### config.mk
export PLATFORM = ihp-sg13g2
export DESIGN_NAME = id_ex_stage_flat
export DESIGN_NICKNAME = d
export VERILOG_FILES = /design/src/rtl/id_ex_stage_pkg.sv /design/src/rtl/id_ex_stage_if.sv /design/src/rtl/id_ex_stage_hazard.sv /design/src/rtl/id_ex_stage.sv /design/src/flat_wrapper.sv
export SDC_FILE = /design/constraint.sdc
export NUM_CORES = 1
export LEC_CHECK = 0
export ABC_AREA = 1
export BUFFER_PORTS_ARGS = -buffer_cell sg13g2_buf_2
export CORE_AREA = 25 25 238 156
export CTS_BUF_LIST = sg13g2_buf_8
export DETAILED_ROUTE_END_ITERATION = 10
export DIE_AREA = 0 0 263 181
export HOLD_SLACK_MARGIN = 0.02
export PLACE_DENSITY = 0.85
export SYNTH_ARGS = -nofsm -noshare
export SYNTH_HDL_FRONTEND = slang
export SYNTH_SLANG_ARGS = --single-unit
### constraint.sdc
create_clock -name clk -period 3.3 [get_ports clk]
set_input_delay 0.495 -clock clk [delete_from_list [all_inputs] [get_ports clk]]
set_output_delay 0.495 -clock clk [all_outputs]
set_load 0.02 [all_outputs]
### src/rtl/id_ex_stage_pkg.sv
// id_ex_stage_pkg: shared pipeline types, ALU op codes and the all-zero bubble control word.
package pipe_pkg;
  localparam int ALUOP_W = 4;
  localparam logic [4:0] REG_X0 = 5'd0;
  localparam logic [ALUOP_W-1:0] ALU_ADD = 4'd0;
  localparam logic [ALUOP_W-1:0] ALU_SUB = 4'd1;
  localparam logic [ALUOP_W-1:0] ALU_AND = 4'd2;
  localparam logic [ALUOP_W-1:0] ALU_OR  = 4'd3;
  localparam logic [ALUOP_W-1:0] ALU_XOR = 4'd4;
  localparam logic [ALUOP_W-1:0] ALU_SLT = 4'd5;
  localparam logic [ALUOP_W-1:0] ALU_SLL = 4'd6;
  localparam logic [ALUOP_W-1:0] ALU_SRL = 4'd7;
  typedef enum logic [1:0] {RUN, DRAIN, HALTED} stage_state_t;
  typedef struct packed {
    logic mem_read;
    logic mem_write;
    logic reg_write;
    logic mem_to_reg;
    logic alu_src;
  } ctrl_t;
  localparam ctrl_t CTRL_BUBBLE = '0;
endpackage

### src/rtl/id_ex_stage_if.sv
// id_ex_stage_if: decode-side inputs and EX-side outputs of the ID/EX register.
interface id_ex_stage_if #(parameter int XLEN = 32, parameter int ALUOP_W = 4);
  logic              if_id_valid;
  logic [XLEN-1:0]   id_pc, id_rs1_data, id_rs2_data, id_imm;
  logic [4:0]        id_rs1, id_rs2, id_rd;
  logic              id_uses_rs1, id_uses_rs2;
  logic              id_mem_read, id_mem_write, id_reg_write, id_mem_to_reg, id_alu_src;
  logic [ALUOP_W-1:0] id_alu_op;
  logic              id_is_halt, ex_flush;
  logic              pc_write, if_id_write, id_ex_valid;
  logic [XLEN-1:0]   id_ex_pc, id_ex_rs1_data, id_ex_rs2_data, id_ex_imm;
  logic [4:0]        id_ex_rs1, id_ex_rs2, id_ex_rd;
  logic              id_ex_mem_read, id_ex_mem_write, id_ex_reg_write, id_ex_mem_to_reg, id_ex_alu_src;
  logic [ALUOP_W-1:0] id_ex_alu_op;
  logic              is_halted;
  logic [31:0]       stall_count;
  modport master (
    output if_id_valid, id_pc, id_rs1_data, id_rs2_data, id_imm, id_rs1, id_rs2, id_rd,
           id_uses_rs1, id_uses_rs2, id_mem_read, id_mem_write, id_reg_write, id_mem_to_reg,
           id_alu_src, id_alu_op, id_is_halt, ex_flush,
    input  pc_write, if_id_write, id_ex_valid, id_ex_pc, id_ex_rs1_data, id_ex_rs2_data, id_ex_imm,
           id_ex_rs1, id_ex_rs2, id_ex_rd, id_ex_mem_read, id_ex_mem_write, id_ex_reg_write,
           id_ex_mem_to_reg, id_ex_alu_src, id_ex_alu_op, is_halted, stall_count
  );
  modport slave (
    input  if_id_valid, id_pc, id_rs1_data, id_rs2_data, id_imm, id_rs1, id_rs2, id_rd,
           id_uses_rs1, id_uses_rs2, id_mem_read, id_mem_write, id_reg_write, id_mem_to_reg,
           id_alu_src, id_alu_op, id_is_halt, ex_flush,
    output pc_write, if_id_write, id_ex_valid, id_ex_pc, id_ex_rs1_data, id_ex_rs2_data, id_ex_imm,
           id_ex_rs1, id_ex_rs2, id_ex_rd, id_ex_mem_read, id_ex_mem_write, id_ex_reg_write,
           id_ex_mem_to_reg, id_ex_alu_src, id_ex_alu_op, is_halted, stall_count
  );
endinterface

### src/rtl/id_ex_stage_hazard.sv
// hazard_detect: flags a load in EX whose destination is read by the instruction in ID.
module hazard_detect (
  input  logic       i_if_id_valid,
  input  logic [4:0] i_id_rs1,
  input  logic [4:0] i_id_rs2,
  input  logic       i_id_uses_rs1,
  input  logic       i_id_uses_rs2,
  input  logic       i_id_ex_valid,
  input  logic       i_id_ex_mem_read,
  input  logic [4:0] i_id_ex_rd,
  output logic       o_hazard
);
  import pipe_pkg::*;
  logic w_load_in_ex;
  assign w_load_in_ex = i_id_ex_valid & i_id_ex_mem_read & (i_id_ex_rd != REG_X0);
  assign o_hazard = i_if_id_valid & w_load_in_ex &
                    ((i_id_uses_rs1 & (i_id_rs1 == i_id_ex_rd)) | (i_id_uses_rs2 & (i_id_rs2 == i_id_ex_rd)));
endmodule

### src/rtl/id_ex_stage.sv
// id_ex_stage: ID/EX pipeline register with load-use stall, flush bubbles and halt drain.
module id_ex_stage import pipe_pkg::*; #(
  parameter int XLEN = 32,
  parameter int ALUOP_W = 4,
  parameter int DRAIN_CYCLES = 3
) (
  input logic clk,
  input logic reset_n,
  id_ex_stage_if.slave bus
);
  localparam int CW = $clog2(DRAIN_CYCLES + 1);
  stage_state_t       r_state;
  logic [CW-1:0]      r_cnt;
  logic               r_valid, r_halted;
  logic [XLEN-1:0]    r_pc, r_d1, r_d2, r_imm;
  logic [4:0]         r_rs1, r_rs2, r_rd;
  ctrl_t              r_ctrl;
  logic [ALUOP_W-1:0] r_alu_op;
  logic [31:0]        r_stalls;
  logic               w_hazard, w_run, w_stall, w_bubble, w_halt_go;
  ctrl_t              w_ctrl;
  hazard_detect u_hazard (
    .i_if_id_valid    (bus.if_id_valid),
    .i_id_rs1         (bus.id_rs1),
    .i_id_rs2         (bus.id_rs2),
    .i_id_uses_rs1    (bus.id_uses_rs1),
    .i_id_uses_rs2    (bus.id_uses_rs2),
    .i_id_ex_valid    (r_valid),
    .i_id_ex_mem_read (r_ctrl.mem_read),
    .i_id_ex_rd       (r_rd),
    .o_hazard         (w_hazard)
  );
  // flush outranks the hazard; outside RUN every cycle is a bubble and ex_flush is moot
  assign w_run     = r_state == RUN;
  assign w_stall   = w_run & ~bus.ex_flush & w_hazard;
  assign w_bubble  = ~w_run | bus.ex_flush | w_hazard;
  assign w_halt_go = ~w_bubble & bus.if_id_valid & bus.id_is_halt;
  assign w_ctrl = '{mem_read:   bus.id_mem_read,
                    mem_write:  bus.id_mem_write,
                    reg_write:  bus.id_reg_write & (bus.id_rd != REG_X0),
                    mem_to_reg: bus.id_mem_to_reg,
                    alu_src:    bus.id_alu_src};
  always_ff @(posedge clk or negedge reset_n) begin
    if (!reset_n) begin
      r_state  <= RUN;
      r_cnt    <= '0;
      r_valid  <= 1'b0;
      r_halted <= 1'b0;
      r_pc     <= '0;
      r_d1     <= '0;
      r_d2     <= '0;
      r_imm    <= '0;
      r_rs1    <= '0;
      r_rs2    <= '0;
      r_rd     <= '0;
      r_ctrl   <= CTRL_BUBBLE;
      r_alu_op <= '0;
      r_stalls <= '0;
    end else begin
      r_valid  <= ~w_bubble & bus.if_id_valid;
      r_pc     <= w_bubble ? '0 : bus.id_pc;
      r_d1     <= w_bubble ? '0 : bus.id_rs1_data;
      r_d2     <= w_bubble ? '0 : bus.id_rs2_data;
      r_imm    <= w_bubble ? '0 : bus.id_imm;
      r_rs1    <= w_bubble ? '0 : bus.id_rs1;
      r_rs2    <= w_bubble ? '0 : bus.id_rs2;
      r_rd     <= w_bubble ? '0 : bus.id_rd;
      r_ctrl   <= w_bubble ? CTRL_BUBBLE : w_ctrl;
      r_alu_op <= w_bubble ? '0 : bus.id_alu_op;
      if (w_stall && r_stalls != '1) r_stalls <= r_stalls + 32'd1;
      if (w_halt_go) begin
        r_state <= DRAIN;
        r_cnt   <= CW'(DRAIN_CYCLES - 1);
      end else if (r_state == DRAIN) begin
        if (r_cnt == '0) begin
          r_state  <= HALTED;
          r_halted <= 1'b1;
        end else r_cnt <= r_cnt - 1'b1;
      end
    end
  end
  assign bus.pc_write         = w_run & ~w_stall;
  assign bus.if_id_write      = w_run & ~w_stall;
  assign bus.id_ex_valid      = r_valid;
  assign bus.id_ex_pc         = r_pc;
  assign bus.id_ex_rs1_data   = r_d1;
  assign bus.id_ex_rs2_data   = r_d2;
  assign bus.id_ex_imm        = r_imm;
  assign bus.id_ex_rs1        = r_rs1;
  assign bus.id_ex_rs2        = r_rs2;
  assign bus.id_ex_rd         = r_rd;
  assign bus.id_ex_mem_read   = r_ctrl.mem_read;
  assign bus.id_ex_mem_write  = r_ctrl.mem_write;
  assign bus.id_ex_reg_write  = r_ctrl.reg_write;
  assign bus.id_ex_mem_to_reg = r_ctrl.mem_to_reg;
  assign bus.id_ex_alu_src    = r_ctrl.alu_src;
  assign bus.id_ex_alu_op     = r_alu_op;
  assign bus.is_halted        = r_halted;
  assign bus.stall_count      = r_stalls;
endmodule
### src/flat_wrapper.sv
// flat-port wrapper written by rule: the top's interface ports become plain ports
module id_ex_stage_flat import pipe_pkg::*;
#(
  parameter int XLEN = 32,
  parameter int ALUOP_W = 4,
  parameter int DRAIN_CYCLES = 3
)
  (clk, reset_n, bus_if_id_valid, bus_id_pc, bus_id_rs1_data, bus_id_rs2_data, bus_id_imm, bus_id_rs1, bus_id_rs2, bus_id_rd, bus_id_uses_rs1, bus_id_uses_rs2, bus_id_mem_read, bus_id_mem_write, bus_id_reg_write, bus_id_mem_to_reg, bus_id_alu_src, bus_id_alu_op, bus_id_is_halt, bus_ex_flush, bus_pc_write, bus_if_id_write, bus_id_ex_valid, bus_id_ex_pc, bus_id_ex_rs1_data, bus_id_ex_rs2_data, bus_id_ex_imm, bus_id_ex_rs1, bus_id_ex_rs2, bus_id_ex_rd, bus_id_ex_mem_read, bus_id_ex_mem_write, bus_id_ex_reg_write, bus_id_ex_mem_to_reg, bus_id_ex_alu_src, bus_id_ex_alu_op, bus_is_halted, bus_stall_count);
  id_ex_stage_if #(.XLEN(XLEN), .ALUOP_W(ALUOP_W)) bus_i ();
  input logic clk;
  input logic reset_n;
  input wire logic [$bits(bus_i.if_id_valid)-1:0] bus_if_id_valid;
  input wire logic [$bits(bus_i.id_pc)-1:0] bus_id_pc;
  input wire logic [$bits(bus_i.id_rs1_data)-1:0] bus_id_rs1_data;
  input wire logic [$bits(bus_i.id_rs2_data)-1:0] bus_id_rs2_data;
  input wire logic [$bits(bus_i.id_imm)-1:0] bus_id_imm;
  input wire logic [$bits(bus_i.id_rs1)-1:0] bus_id_rs1;
  input wire logic [$bits(bus_i.id_rs2)-1:0] bus_id_rs2;
  input wire logic [$bits(bus_i.id_rd)-1:0] bus_id_rd;
  input wire logic [$bits(bus_i.id_uses_rs1)-1:0] bus_id_uses_rs1;
  input wire logic [$bits(bus_i.id_uses_rs2)-1:0] bus_id_uses_rs2;
  input wire logic [$bits(bus_i.id_mem_read)-1:0] bus_id_mem_read;
  input wire logic [$bits(bus_i.id_mem_write)-1:0] bus_id_mem_write;
  input wire logic [$bits(bus_i.id_reg_write)-1:0] bus_id_reg_write;
  input wire logic [$bits(bus_i.id_mem_to_reg)-1:0] bus_id_mem_to_reg;
  input wire logic [$bits(bus_i.id_alu_src)-1:0] bus_id_alu_src;
  input wire logic [$bits(bus_i.id_alu_op)-1:0] bus_id_alu_op;
  input wire logic [$bits(bus_i.id_is_halt)-1:0] bus_id_is_halt;
  input wire logic [$bits(bus_i.ex_flush)-1:0] bus_ex_flush;
  output wire logic [$bits(bus_i.pc_write)-1:0] bus_pc_write;
  output wire logic [$bits(bus_i.if_id_write)-1:0] bus_if_id_write;
  output wire logic [$bits(bus_i.id_ex_valid)-1:0] bus_id_ex_valid;
  output wire logic [$bits(bus_i.id_ex_pc)-1:0] bus_id_ex_pc;
  output wire logic [$bits(bus_i.id_ex_rs1_data)-1:0] bus_id_ex_rs1_data;
  output wire logic [$bits(bus_i.id_ex_rs2_data)-1:0] bus_id_ex_rs2_data;
  output wire logic [$bits(bus_i.id_ex_imm)-1:0] bus_id_ex_imm;
  output wire logic [$bits(bus_i.id_ex_rs1)-1:0] bus_id_ex_rs1;
  output wire logic [$bits(bus_i.id_ex_rs2)-1:0] bus_id_ex_rs2;
  output wire logic [$bits(bus_i.id_ex_rd)-1:0] bus_id_ex_rd;
  output wire logic [$bits(bus_i.id_ex_mem_read)-1:0] bus_id_ex_mem_read;
  output wire logic [$bits(bus_i.id_ex_mem_write)-1:0] bus_id_ex_mem_write;
  output wire logic [$bits(bus_i.id_ex_reg_write)-1:0] bus_id_ex_reg_write;
  output wire logic [$bits(bus_i.id_ex_mem_to_reg)-1:0] bus_id_ex_mem_to_reg;
  output wire logic [$bits(bus_i.id_ex_alu_src)-1:0] bus_id_ex_alu_src;
  output wire logic [$bits(bus_i.id_ex_alu_op)-1:0] bus_id_ex_alu_op;
  output wire logic [$bits(bus_i.is_halted)-1:0] bus_is_halted;
  output wire logic [$bits(bus_i.stall_count)-1:0] bus_stall_count;
  assign bus_i.if_id_valid = bus_if_id_valid;
  assign bus_i.id_pc = bus_id_pc;
  assign bus_i.id_rs1_data = bus_id_rs1_data;
  assign bus_i.id_rs2_data = bus_id_rs2_data;
  assign bus_i.id_imm = bus_id_imm;
  assign bus_i.id_rs1 = bus_id_rs1;
  assign bus_i.id_rs2 = bus_id_rs2;
  assign bus_i.id_rd = bus_id_rd;
  assign bus_i.id_uses_rs1 = bus_id_uses_rs1;
  assign bus_i.id_uses_rs2 = bus_id_uses_rs2;
  assign bus_i.id_mem_read = bus_id_mem_read;
  assign bus_i.id_mem_write = bus_id_mem_write;
  assign bus_i.id_reg_write = bus_id_reg_write;
  assign bus_i.id_mem_to_reg = bus_id_mem_to_reg;
  assign bus_i.id_alu_src = bus_id_alu_src;
  assign bus_i.id_alu_op = bus_id_alu_op;
  assign bus_i.id_is_halt = bus_id_is_halt;
  assign bus_i.ex_flush = bus_ex_flush;
  assign bus_pc_write = bus_i.pc_write;
  assign bus_if_id_write = bus_i.if_id_write;
  assign bus_id_ex_valid = bus_i.id_ex_valid;
  assign bus_id_ex_pc = bus_i.id_ex_pc;
  assign bus_id_ex_rs1_data = bus_i.id_ex_rs1_data;
  assign bus_id_ex_rs2_data = bus_i.id_ex_rs2_data;
  assign bus_id_ex_imm = bus_i.id_ex_imm;
  assign bus_id_ex_rs1 = bus_i.id_ex_rs1;
  assign bus_id_ex_rs2 = bus_i.id_ex_rs2;
  assign bus_id_ex_rd = bus_i.id_ex_rd;
  assign bus_id_ex_mem_read = bus_i.id_ex_mem_read;
  assign bus_id_ex_mem_write = bus_i.id_ex_mem_write;
  assign bus_id_ex_reg_write = bus_i.id_ex_reg_write;
  assign bus_id_ex_mem_to_reg = bus_i.id_ex_mem_to_reg;
  assign bus_id_ex_alu_src = bus_i.id_ex_alu_src;
  assign bus_id_ex_alu_op = bus_i.id_ex_alu_op;
  assign bus_is_halted = bus_i.is_halted;
  assign bus_stall_count = bus_i.stall_count;
  id_ex_stage #(.XLEN(XLEN), .ALUOP_W(ALUOP_W), .DRAIN_CYCLES(DRAIN_CYCLES)) u_core (.clk(clk), .reset_n(reset_n), .bus(bus_i));
endmodule
==> results of run 1 <==
## power groups by stage
stage / Sequential [µW] / Combinational [µW] / Clock, µW
floorplan: 3570 / 151 / 0
global placement: 3470 / 562 / 0
detailed placement: 3470 / 572 / 0
CTS: 3440 / 577 / 1750
global route: 3450 / 617 / 1850
finish: 3440 / 570 / 1740
## path summary, 6_finish.rpt
| check | end |
|---|---|
| min in group asynchronous | u_core.bus.id_ex_pc[19]$_DFF_PN0_ |
| max in group asynchronous | u_core.bus.stall_count[16]$_DFFE_PN0P_ |
| max reg2reg | u_core.bus.stall_count[11]$_DFFE_PN0P_ |
| min reg2reg | u_core.bus.is_halted$_DFFE_PN0P_ |
| min | u_core.bus.is_halted$_DFFE_PN0P_ |
| max | u_core.bus.stall_count[11]$_DFFE_PN0P_ |
## final cells by class
type | instances | area share (%)
inverters | 38 | 1.17
repair buffers | 417 | 20.8
flip-flops and latches | 190 | 52.8
clock buffers | 49 | 6.55
multi-input cells | 355 | 18.6
clock inverters | 2 | 0.0617
## cells in the mapped netlist
cell type	instances	area share, %
nor3_1	5	0.35
xor2_1	9	1.0
buf_4	1	0.11
a21oi_1	9	0.62
nand2b_1	3	0.21
nor2b_1	151	10
dfrbpq_1	190	71
buf_8	1	0.18
nor2_1	23	1.3
nand2_2	22	1.8
nand3_1	35	2.4
nand4_1	8	0.66
nor4_1	1	0.083
a221oi_1	2	0.22
inv_1	38	1.6
buf_1	22	1.2
buf_2	3	0.21
o21ai_1	9	0.62
nor3_2	5	0.62
buf_16	2	0.69
a22oi_1	3	0.25
nand2_1	59	3.3
xnor2_1	11	1.2
## worst max-delay path: stages, from the launching register on
cell	delay, ns
dfrbpq_1	0.24
nand2_2	0.10
nor3_2	0.17
nand4_1	0.15
buf_2	0.12
nor3_2	0.14
nand4_1	0.15
buf_2	0.11
nor3_2	0.15
nand4_1	0.23
nor3_2	0.21
nand4_1	0.21
nor3_2	0.17
nand3_1	0.18
buf_4	0.13
buf_1	0.14
buf_1	0.17
nand3_1	0.07
nand2_1	0.07
## cells by family (layout without fill, tap and decap cells)
family,count (synthesis),after routing,share of synthesized area [%]
AO/OA/AOI/OAI,23,23,1.71
AND/OR/NAND/NOR,312,312,21.1
buffers and inverters,67,506,3.98
flip-flops,190,190,70.9
XOR/XNOR,20,20,2.21
## per-stage QoR
step | cells | power, µW | hold WS [ns] | utilization, % | setup TNS (ns)
after global placement | 994 | 4030 | 0.274 | 60.2 | 0
after detailed placement | 994 | 4040 | 0.282 | 60.2 | 0
final | 1051 | 5750 | 0.288 | 64.7 | 0
after CTS | 1045 | 5770 | 0.292 | 64.5 | 0
after floorplan | 612 | 3720 | 0.281 | - | 0
after global routing | 1051 | 5920 | 0.313 | 64.7 | -0.00769
## layer usage
layer | routed length [µm] | share of wire, % | vias to the layer above
Metal3 | 14800 | 43 | 81
Metal4 | 624 | 1.8 | 0
Metal5 | 0 | 0 | -
Metal2 | 19200 | 56 | 2534
Metal1 | - | - | 2952
## placed cells by master (no fill, tap or decap), types with 8 or more instances in the layout
| master | n |
|---|---|
| buf_1 | 63 |
| xor2_1 | 9 |
| nand2_2 | 22 |
| buf_8 | 49 |
| xnor2_1 | 11 |
| a21oi_1 | 9 |
| buf_2 | 353 |
| nand2_1 | 59 |
| nor2_1 | 23 |
| dfrbpq_1 | 190 |
| nand4_1 | 8 |
| nand3_1 | 35 |
| inv_1 | 40 |
| nor2b_1 | 151 |
| o21ai_1 | 9 |
==> results.txt, run 1 <==
status -> finished, violations left
failing checks -> max-fanout violations
clock skew -> 0.00891 ns
hpwl dp -> 28200 µm
kind of end point of the critical path -> flip-flop
Tapcells -> 0
fin nets -> 1210
Multi-input gate area -> 0.00329 mm²
Fillers -> 1265
post-cts hold buffer count -> 0
flop2flop setup slack -> 0.25 ns
Vias/cell -> 5.30
global-route wire length before repair -> 49400 µm
H-Tree Depth -> 5
FF-to-FF Start -> u_core.bus.stall_count[0]$_DFFE_PN0P_
post-synthesis cell count -> 612
design area -> 0.0176 mm²
final worst setup slack -> 0.254 ns
GR Util Metal4 -> 0.208%
Hold Path Class -> reg -> reg
clock sinks -> 190
Mapped Area -> 0.0131 mm²
final setup vio count -> 0
FF+latch count, synth -> 190
Hold Fails Final Rpt -> 0
Die Y -> 181 µm
Worst-path clk slew -> 0.03 ns
Syn-to-layout area delta -> 34.5%
TritonCTS clock tree -> built
Max FO, Critical Path -> 8
power per cell area -> 326 mW/mm²
max-fanout violation count -> 1
CP Launch Point -> u_core.bus.stall_count[0]$_DFFE_PN0P_
initial drt markers -> 297
CP arrival -> 3.22 ns
die width -> 263 µm
Metal2 Use GR -> 23.5%
DRT antenna net count -> 0
syn avg cell area -> 21.4 µm²
fin. max-slew vios -> 0
CP startpoint kind -> flip-flop
length of the first detailed-routing pass in iterations -> 4
CP required -> 3.47 ns
Placed Area -> 0.0164 mm²
worst slew pin tran -> 0.303 ns
Core Area -> 0.0273 mm²
relative slew slack -> 87.9%
final worst path period share -> 92.3%
initial core utilization -> 48.1%
antenna cells -> 0
worst slack at placement -> 0.138 ns
Int Pwr -> 4720 µW
die area -> 0.0476 mm²
I/O Buffers -> 346
share of post-route cells with drive strength above 1 -> 40.9%
Sw Share -> 17.9%
GPL Wtd Cong -> 0.622
kind of critical path -> reg -> reg
register area share after synthesis -> 70.9%
Max clock buf depth -> 3
drt wl/cell -> 33.0 µm
Net Sw Power -> 1030 µW
Gate power share -> 9.9%
f_max -> 328 MHz
DRC Markers -> 0
root buffer cell -> buf_8
Metal3 GRT Util -> 14.6%
Setup Buffers After CTS -> 0
minimum clock period -> 3.05 ns
vias in the first global route -> 5960
hold path startpoint -> u_core.bus.is_halted$_DFFE_PN0P_
row cnt -> 34
Worst Hold Depth -> 1
initial antenna violation count -> 0
Ys Warns -> 1
sequential share of power -> 59.9%
Global Route Usage Sum -> 9.35%
largest net degree at the start of global routing -> 17
IO Pins -> 347
GRT Max-Usage Layer -> Metal2
total number of vias -> 5567
total wire length -> 34600 µm
Lkg Pwr -> 0.738 µW
path depth of the worst reg2reg path -> 18
Clock power frac -> 30.2%
worst-skew pair later-pin latency -> 0.30 ns
GRT overflow -> 0
syn_nets -> 771
CTS resizes -> 0
CTS buffer count -> 49
Worst VDD drop -> 4.10 mV
storage element area -> 0.00931 mm²
post-synth cell types -> 23
Max Cap Violations -> 0
(Power assumes the default switching activity.)
==> run 2: changes to the inputs <==
--- a/config.mk
+++ b/config.mk
@@ -6,7 +6,7 @@
 export NUM_CORES = 1
 export LEC_CHECK = 0
 export ABC_AREA = 1
-export BUFFER_PORTS_ARGS = -buffer_cell sg13g2_buf_2
+export BUFFER_PORTS_ARGS = -buffer_cell sg13g2_buf_1
 export CORE_AREA = 25 25 238 156
 export CTS_BUF_LIST = sg13g2_buf_8
 export DETAILED_ROUTE_END_ITERATION = 10
==> run 2 against run 1 <==
Effect of this change: the run still ends with max-fanout violations unresolved; combinational power is 11% lower; clock power hardly changed; maximum frequency is 1.2% lower; via count is 0.14% higher; routed wire length is 2.7% lower; cell area is 3.5% lower; first-iteration DRC count is 5.1% lower; die area stayed put; critical path depth is 1 higher; register-to-register slack worse by 0.04 ns; final cell count is 0.29% higher; critical path type unchanged; critical endpoint is now u_core.bus.stall_count[7]$_DFFE_PN0P_.
==> results.txt, run 2 (synthesis results as in run 1) <==
hold-critical path endpoint -> u_core.bus.is_halted$_DFFE_PN0P_
CP arrival -> 3.26 ns
clock skew -> 0.00955 ns
initial drt markers -> 282
largest net degree at the start of global routing -> 17
relative slew slack -> 85.5%
total wire length -> 33700 µm
f_max -> 324 MHz
I/O Buffers -> 346
initial core utilization -> 48.1%
hpwl dp -> 27800 µm
GRT overflow -> 0
post-cts hold buffer count -> 0
worst-skew pair later-pin latency -> 0.30 ns
kind of critical path -> reg -> reg
Global Route Usage Sum -> 9.14%
DRC Markers -> 0
RR Endpoint -> u_core.bus.stall_count[7]$_DFFE_PN0P_
DRT antenna net count -> 0
most frequent cells in the layout -> buf_1 (416), dfrbpq_1 (190), nor2b_1 (151)
WL Metal4 -> 748 µm
drt wl/cell -> 32.0 µm
Core Util, Final -> 62.4%
sequential share of power -> 60.5%
share of post-route cells with drive strength above 1 -> 7.59%
row cnt -> 34
Worst VDD drop -> 3.50 mV
Vias/cell -> 5.29
final worst path period share -> 93.5%
length of the first detailed-routing pass in iterations -> 4
fin. max-slew vios -> 0
Cells after DPL -> 997
global-route wire length before repair -> 48300 µm
CP required -> 3.47 ns
TritonCTS clock tree -> built
max-fanout violation count -> 1
Hold Path Class -> reg -> reg
Clock power frac -> 30.5%
total number of vias -> 5575
Net Sw Power -> 1020 µW
Max FO, Critical Path -> 8
CTS resizes -> 0
die width -> 263 µm
commonest non-fill, non-tap cell in the layout -> buf_1
Hold Fails Final Rpt -> 0
H-Tree Depth -> 5
clock sinks -> 190
Max Cap Violations -> 0
fin nets -> 1213
Core Area -> 0.0273 mm²
Tapcells -> 0
minimum clock period -> 3.08 ns
final setup vio count -> 0
Syn-to-layout area delta -> 29.8%
path depth of the worst reg2reg path -> 19
Worst-path clk slew -> 0.03 ns
Die Y -> 181 µm
initial antenna violation count -> 0
CTS buffer count -> 49
Gate power share -> 8.9%
Worst Hold Depth -> 1
worst slew pin tran -> 0.364 ns
failing checks -> max-fanout violations
CP Launch Point -> u_core.bus.stall_count[0]$_DFFE_PN0P_
CP startpoint kind -> flip-flop
routed length on Metal2 -> 18500 µm
hold path startpoint -> u_core.bus.is_halted$_DFFE_PN0P_
die area -> 0.0476 mm²
flop2flop setup slack -> 0.22 ns
status -> finished, violations left
GPL Wtd Cong -> 0.616
FF-to-FF Start -> u_core.bus.stall_count[0]$_DFFE_PN0P_
Setup Buffers After CTS -> 0
power per cell area -> 334 mW/mm²
root buffer cell -> buf_8
Metal3 wire len -> 14500 µm
IO Pins -> 347
vias in the first global route -> 5812
kind of end point of the critical path -> flip-flop
Lkg Pwr -> 0.749 µW
Sw Share -> 18.0%
fin cells -> 1054
Int Pwr -> 4660 µW
antenna cells -> 0
Max clock buf depth -> 3
-- run 2: cell count changes in the layout (fill, tap and decap cells not counted), sizes merged --
cell  previous run  this run
buf            466       469
-- run 2: power by group through the flow --
stage	Sequential [µW]	Combinational, µW	Clock [µW]
global route	3450	555	1850
floorplan	3570	151	0
detailed placement	3470	513	0
CTS	3440	516	1760
finish	3440	508	1730
global placement	3460	502	0
-- run 2: worst max path at each step --
stage                                                   to  slack [ns]  cells after the start
finish               u_core.bus.stall_count[7]$_DFFE_PN0P_        0.22                     19
global route         u_core.bus.stall_count[0]$_DFFE_PN0P_      -0.008                     19
CTS                  u_core.bus.stall_count[4]$_DFFE_PN0P_        0.05                     17
detailed placement   u_core.bus.stall_count[7]$_DFFE_PN0P_        0.11                     17
global placement     u_core.bus.stall_count[3]$_DFFE_PN0P_        0.35                     17
floorplan           u_core.bus.stall_count[14]$_DFFE_PN0P_        0.73                     17
-- run 2: cell type report --
cell class              instances  area [µm²]
multi-input cells             355        3290
clock buffers                  49        1160
clock inverters                 2        10.9
repair buffers                420        3060
fillers                      1323       10200
flip-flops and latches        190        9310
inverters                      38         207
-- run 2: critical path, stage by stage (launching register included) --
cell and delay (ns):
dfrbpq_1 0.24, nand2_2 0.10, nor3_2 0.17, nand4_1 0.15, buf_2 0.12, nor3_2 0.17, nand4_1 0.19, nor3_2 0.20
nand4_1 0.17, buf_2 0.12, nor3_2 0.15, nand4_1 0.22, nor3_2 0.19, nand3_1 0.10, buf_1 0.14, nand2_2 0.06
buf_2 0.16, buf_1 0.19, nand2_1 0.09, nand2_1 0.04
-- run 2: metrics by stage --
step | cell area [µm²] | TNS [ns] | hold slack (ns) | power [µW] | worst slack (ns)
floorplan | 13100 | 0 | 0.281 | 3720 | 0.733
global placement | 15800 | 0 | 0.272 | 3970 | 0.351
detailed placement | 15800 | 0 | 0.274 | 3980 | 0.106
CTS | 17000 | 0 | 0.282 | 5720 | 0.0536
global route | 17000 | -0.00760 | 0.290 | 5850 | -0.00760
finish | 17000 | 0 | 0.282 | 5680 | 0.216
-- run 2: per-layer routing --
layer	vias to the layer above	share of wire (%)	track usage [%]
Metal1	2964	-	-
Metal5	-	0	0
Metal2	2527	55	23.0
Metal3	84	43	14.3
Metal4	0	2.2	0.171
==> run 3: changes to the inputs <==
--- a/config.mk
+++ b/config.mk
@@ -5,14 +5,13 @@
 export SDC_FILE = /design/constraint.sdc
 export NUM_CORES = 1
 export LEC_CHECK = 0
-export ABC_AREA = 1
 export BUFFER_PORTS_ARGS = -buffer_cell sg13g2_buf_1
-export CORE_AREA = 25 25 238 156
+export CORE_AREA = 25 25 314 202
 export CTS_BUF_LIST = sg13g2_buf_8
 export DETAILED_ROUTE_END_ITERATION = 10
-export DIE_AREA = 0 0 263 181
+export DIE_AREA = 0 0 339 227
 export HOLD_SLACK_MARGIN = 0.02
-export PLACE_DENSITY = 0.85
+export PLACE_DENSITY = 0.51
 export SYNTH_ARGS = -nofsm -noshare
 export SYNTH_HDL_FRONTEND = slang
 export SYNTH_SLANG_ARGS = --single-unit
==> constraint.sdc (replaced) <==
create_clock -name clk -period 3.28 [get_ports clk]
set_input_delay 0.492 -clock clk [delete_from_list [all_inputs] [get_ports clk]]
set_output_delay 0.492 -clock clk [all_outputs]
set_load 0.02 [all_outputs]
==> run 3 against run 2 <==
Effect of this change: the flow still finishes with violations (max-fanout violations); global-route usage fell by 3.3 points; sequential cell count unchanged; die area is 62% higher; critical path type is now in -> out; highest routed layer unchanged.
==> results.txt, run 3 <==
post-cts hold buffer count -> 0
Worst Hold Depth -> 1
Worst VDD drop -> 4.11 mV
kind of critical path -> in -> out
commonest non-fill, non-tap cell in the layout -> buf_1
hold-critical path endpoint -> u_core.bus.stall_count[6]$_DFFE_PN0P_
total wire length -> 34400 µm
worst-skew pair later-pin latency -> 0.32 ns
most common cell in the netlist -> dfrbpq_1
relative slew slack -> 76.6%
RSZ-0062 raised after global routing -> no
Net Sw Power -> 1000 µW
GRT overflow -> 0
FF-to-FF Start -> u_core.bus.id_ex_rd[4]$_DFF_PN0_
largest net degree at the start of global routing -> 17
final worst path period share -> 65.9%
path depth of the worst reg2reg path -> 9
flop2flop setup slack -> 1.24 ns
Metal3 wire len -> 15500 µm
worst slew pin tran -> 0.586 ns
fin. max-slew vios -> 0
minimum clock period -> 2.16 ns
CTS resizes -> 0
failing checks -> max-fanout violations
Setup Buffers After CTS -> 0
CTS buffer count -> 49
die width -> 339 µm
Mapped Area -> 0.0124 mm²
global-route wire length before repair -> 48300 µm
Max clock buf depth -> 3
Commonest cells post-synth -> dfrbpq_1 (190), and2_1 (158), xnor2_1 (30)
most frequent cells in the layout -> buf_1 (412), dfrbpq_1 (190), and2_1 (158)
kind of end point of the critical path -> output pin
Int Pwr -> 4670 µW
share of post-route cells with drive strength above 1 -> 6.33%
fin nets -> 1107
vias in the first global route -> 5616
register area share after synthesis -> 74.9%
Core Util, Final -> 32.9%
CP required -> 2.79 ns
root buffer cell -> buf_8
post-synthesis cell count -> 501
Gate power share -> 8.5%
area share of the largest cell type after synthesis -> 74.9%
main flop type after synthesis -> dfrbpq_1
hold path startpoint -> u_core.bus.stall_count[6]$_DFFE_PN0P_
power per cell area -> 344 mW/mm²
routed length on Metal2 -> 18600 µm
Max Cap Violations -> 0
Hold Fails Final Rpt -> 0
CP Launch Point -> bus_id_rs1[4]
syn avg cell area -> 24.8 µm²
Ys Warns -> 1
final setup vio count -> 0
Hold Path Class -> reg -> reg
Max FO, Critical Path -> 6
CP startpoint kind -> input port
antenna cells -> 0
initial drt markers -> 137
FF+latch count, synth -> 190
initial antenna violation count -> 0
largest area contributor in the netlist -> dfrbpq_1
RR Endpoint -> u_core.bus.id_ex_imm[15]$_DFF_PN0_
CP arrival -> 1.67 ns
clock sinks -> 190
post-synth cell types -> 31
syn_nets -> 660
total number of vias -> 5018
f_max -> 463 MHz
I/O Buffers -> 346
length of the first detailed-routing pass in iterations -> 4
sequential share of power -> 60.4%
H-Tree Depth -> 5
Worst-path clk slew -> 0.03 ns
hpwl dp -> 29000 µm
GPL Wtd Cong -> 0.593
status -> finished, violations left
Tapcells -> 0
Setup TNS -> 0 ns
Clock power frac -> 31.0%
row cnt -> 46
Global Route Usage Sum -> 5.80%
max-fanout violation count -> 1
Core Area -> 0.0502 mm²
Sw Share -> 17.6%
Syn-to-layout area delta -> 32.8%
DRT antenna net count -> 0
Die Y -> 227 µm
DRC Markers -> 0
initial core utilization -> 24.8%
drt wl/cell -> 36.3 µm
Lkg Pwr -> 2.18 µW
largest cells by area after synthesis -> dfrbpq_1 (75%), and2_1 (12%), xnor2_1 (3.5%)
clock skew -> 0.00681 ns
Vias/cell -> 5.29
WL Metal4 -> 319 µm
die area -> 0.0770 mm²
IO Pins -> 347
TritonCTS clock tree -> built
-- run 3: worst max path at each step --
stage,cells past startpoint,to,slack (ns)
2_1_floorplan,6,bus_pc_write,1.36
3_3_place_gp,9,u_core.bus.id_ex_rs1_data[17]$_DFF_PN0_,1.04
3_5_place_dp,10,u_core.bus.id_ex_imm[15]$_DFF_PN0_,0.78
4_1_cts,6,bus_if_id_write,1.09
5_1_grt,9,u_core.bus.id_ex_imm[15]$_DFF_PN0_,0.89
6_report,7,bus_if_id_write,1.12
-- run 3: power groups by stage --
| stage | Clock (µW) | Combinational (µW) | Sequential (µW) |
|---|---|---|---|
| after global routing | 1900 | 538 | 3440 |
| after floorplan | 0 | 138 | 3550 |
| final | 1760 | 485 | 3430 |
| after detailed placement | 0 | 503 | 3460 |
| after CTS | 1800 | 505 | 3430 |
| after global placement | 0 | 503 | 3460 |
-- run 3: kinds of logic (layout without fill, tap and decap cells) --
logic type | Yosys count | count (layout) | synth area share, %
xor+xnor | 40 | 40 | 4.67
flops | 190 | 190 | 74.9
simple gates | 240 | 240 | 18.2
mux | 1 | 1 | 0.146
buf+inv | 21 | 468 | 1.33
compound gates | 9 | 9 | 0.716
-- run 3: critical path, stage by stage --
cell and delay [ns]:
buf_1 0.07, xor2_1 0.11, nor4_1 0.18, a22oi_1 0.24
nor2_1 0.30, nor3_1 0.14, buf_1 0.15
-- run 3: area by class of cell --
| type | instances | area [µm²] |
|---|---|---|
| Clock inverter | 2 | 10.9 |
| Multi-Input combinational cell | 290 | 2950 |
| Fill cell | 3254 | 33700 |
| Sequential cell | 190 | 9310 |
| Inverter | 2 | 10.9 |
| Clock buffer | 49 | 1160 |
| Timing Repair Buffer | 415 | 3060 |
-- run 3: per-stage QoR --
stage / cells / cell area [µm²] / power [µW] / hold slack (ns) / worst slack (ns)
2_1_floorplan: 501 / 12400 / 3690 / 0.281 / 1.36
3_3_place_gp: 896 / 15300 / 3960 / 0.282 / 1.04
3_5_place_dp: 897 / 15300 / 3960 / 0.283 / 0.775
4_1_cts: 948 / 16500 / 5740 / 0.274 / 1.09
5_1_grt: 948 / 16500 / 5880 / 0.267 / 0.890
6_report: 948 / 16500 / 5670 / 0.289 / 1.12
-- run 3: metal layers --
| layer | track usage (%) | up-vias | part of all wire, % |
|---|---|---|---|
| Metal1 | - | 2682 | - |
| Metal2 | 13.8 | 2307 | 54 |
| Metal3 | 9.79 | 29 | 45 |
| Metal4 | 0 | 0 | 0.93 |
| Metal5 | 0 | - | 0 |
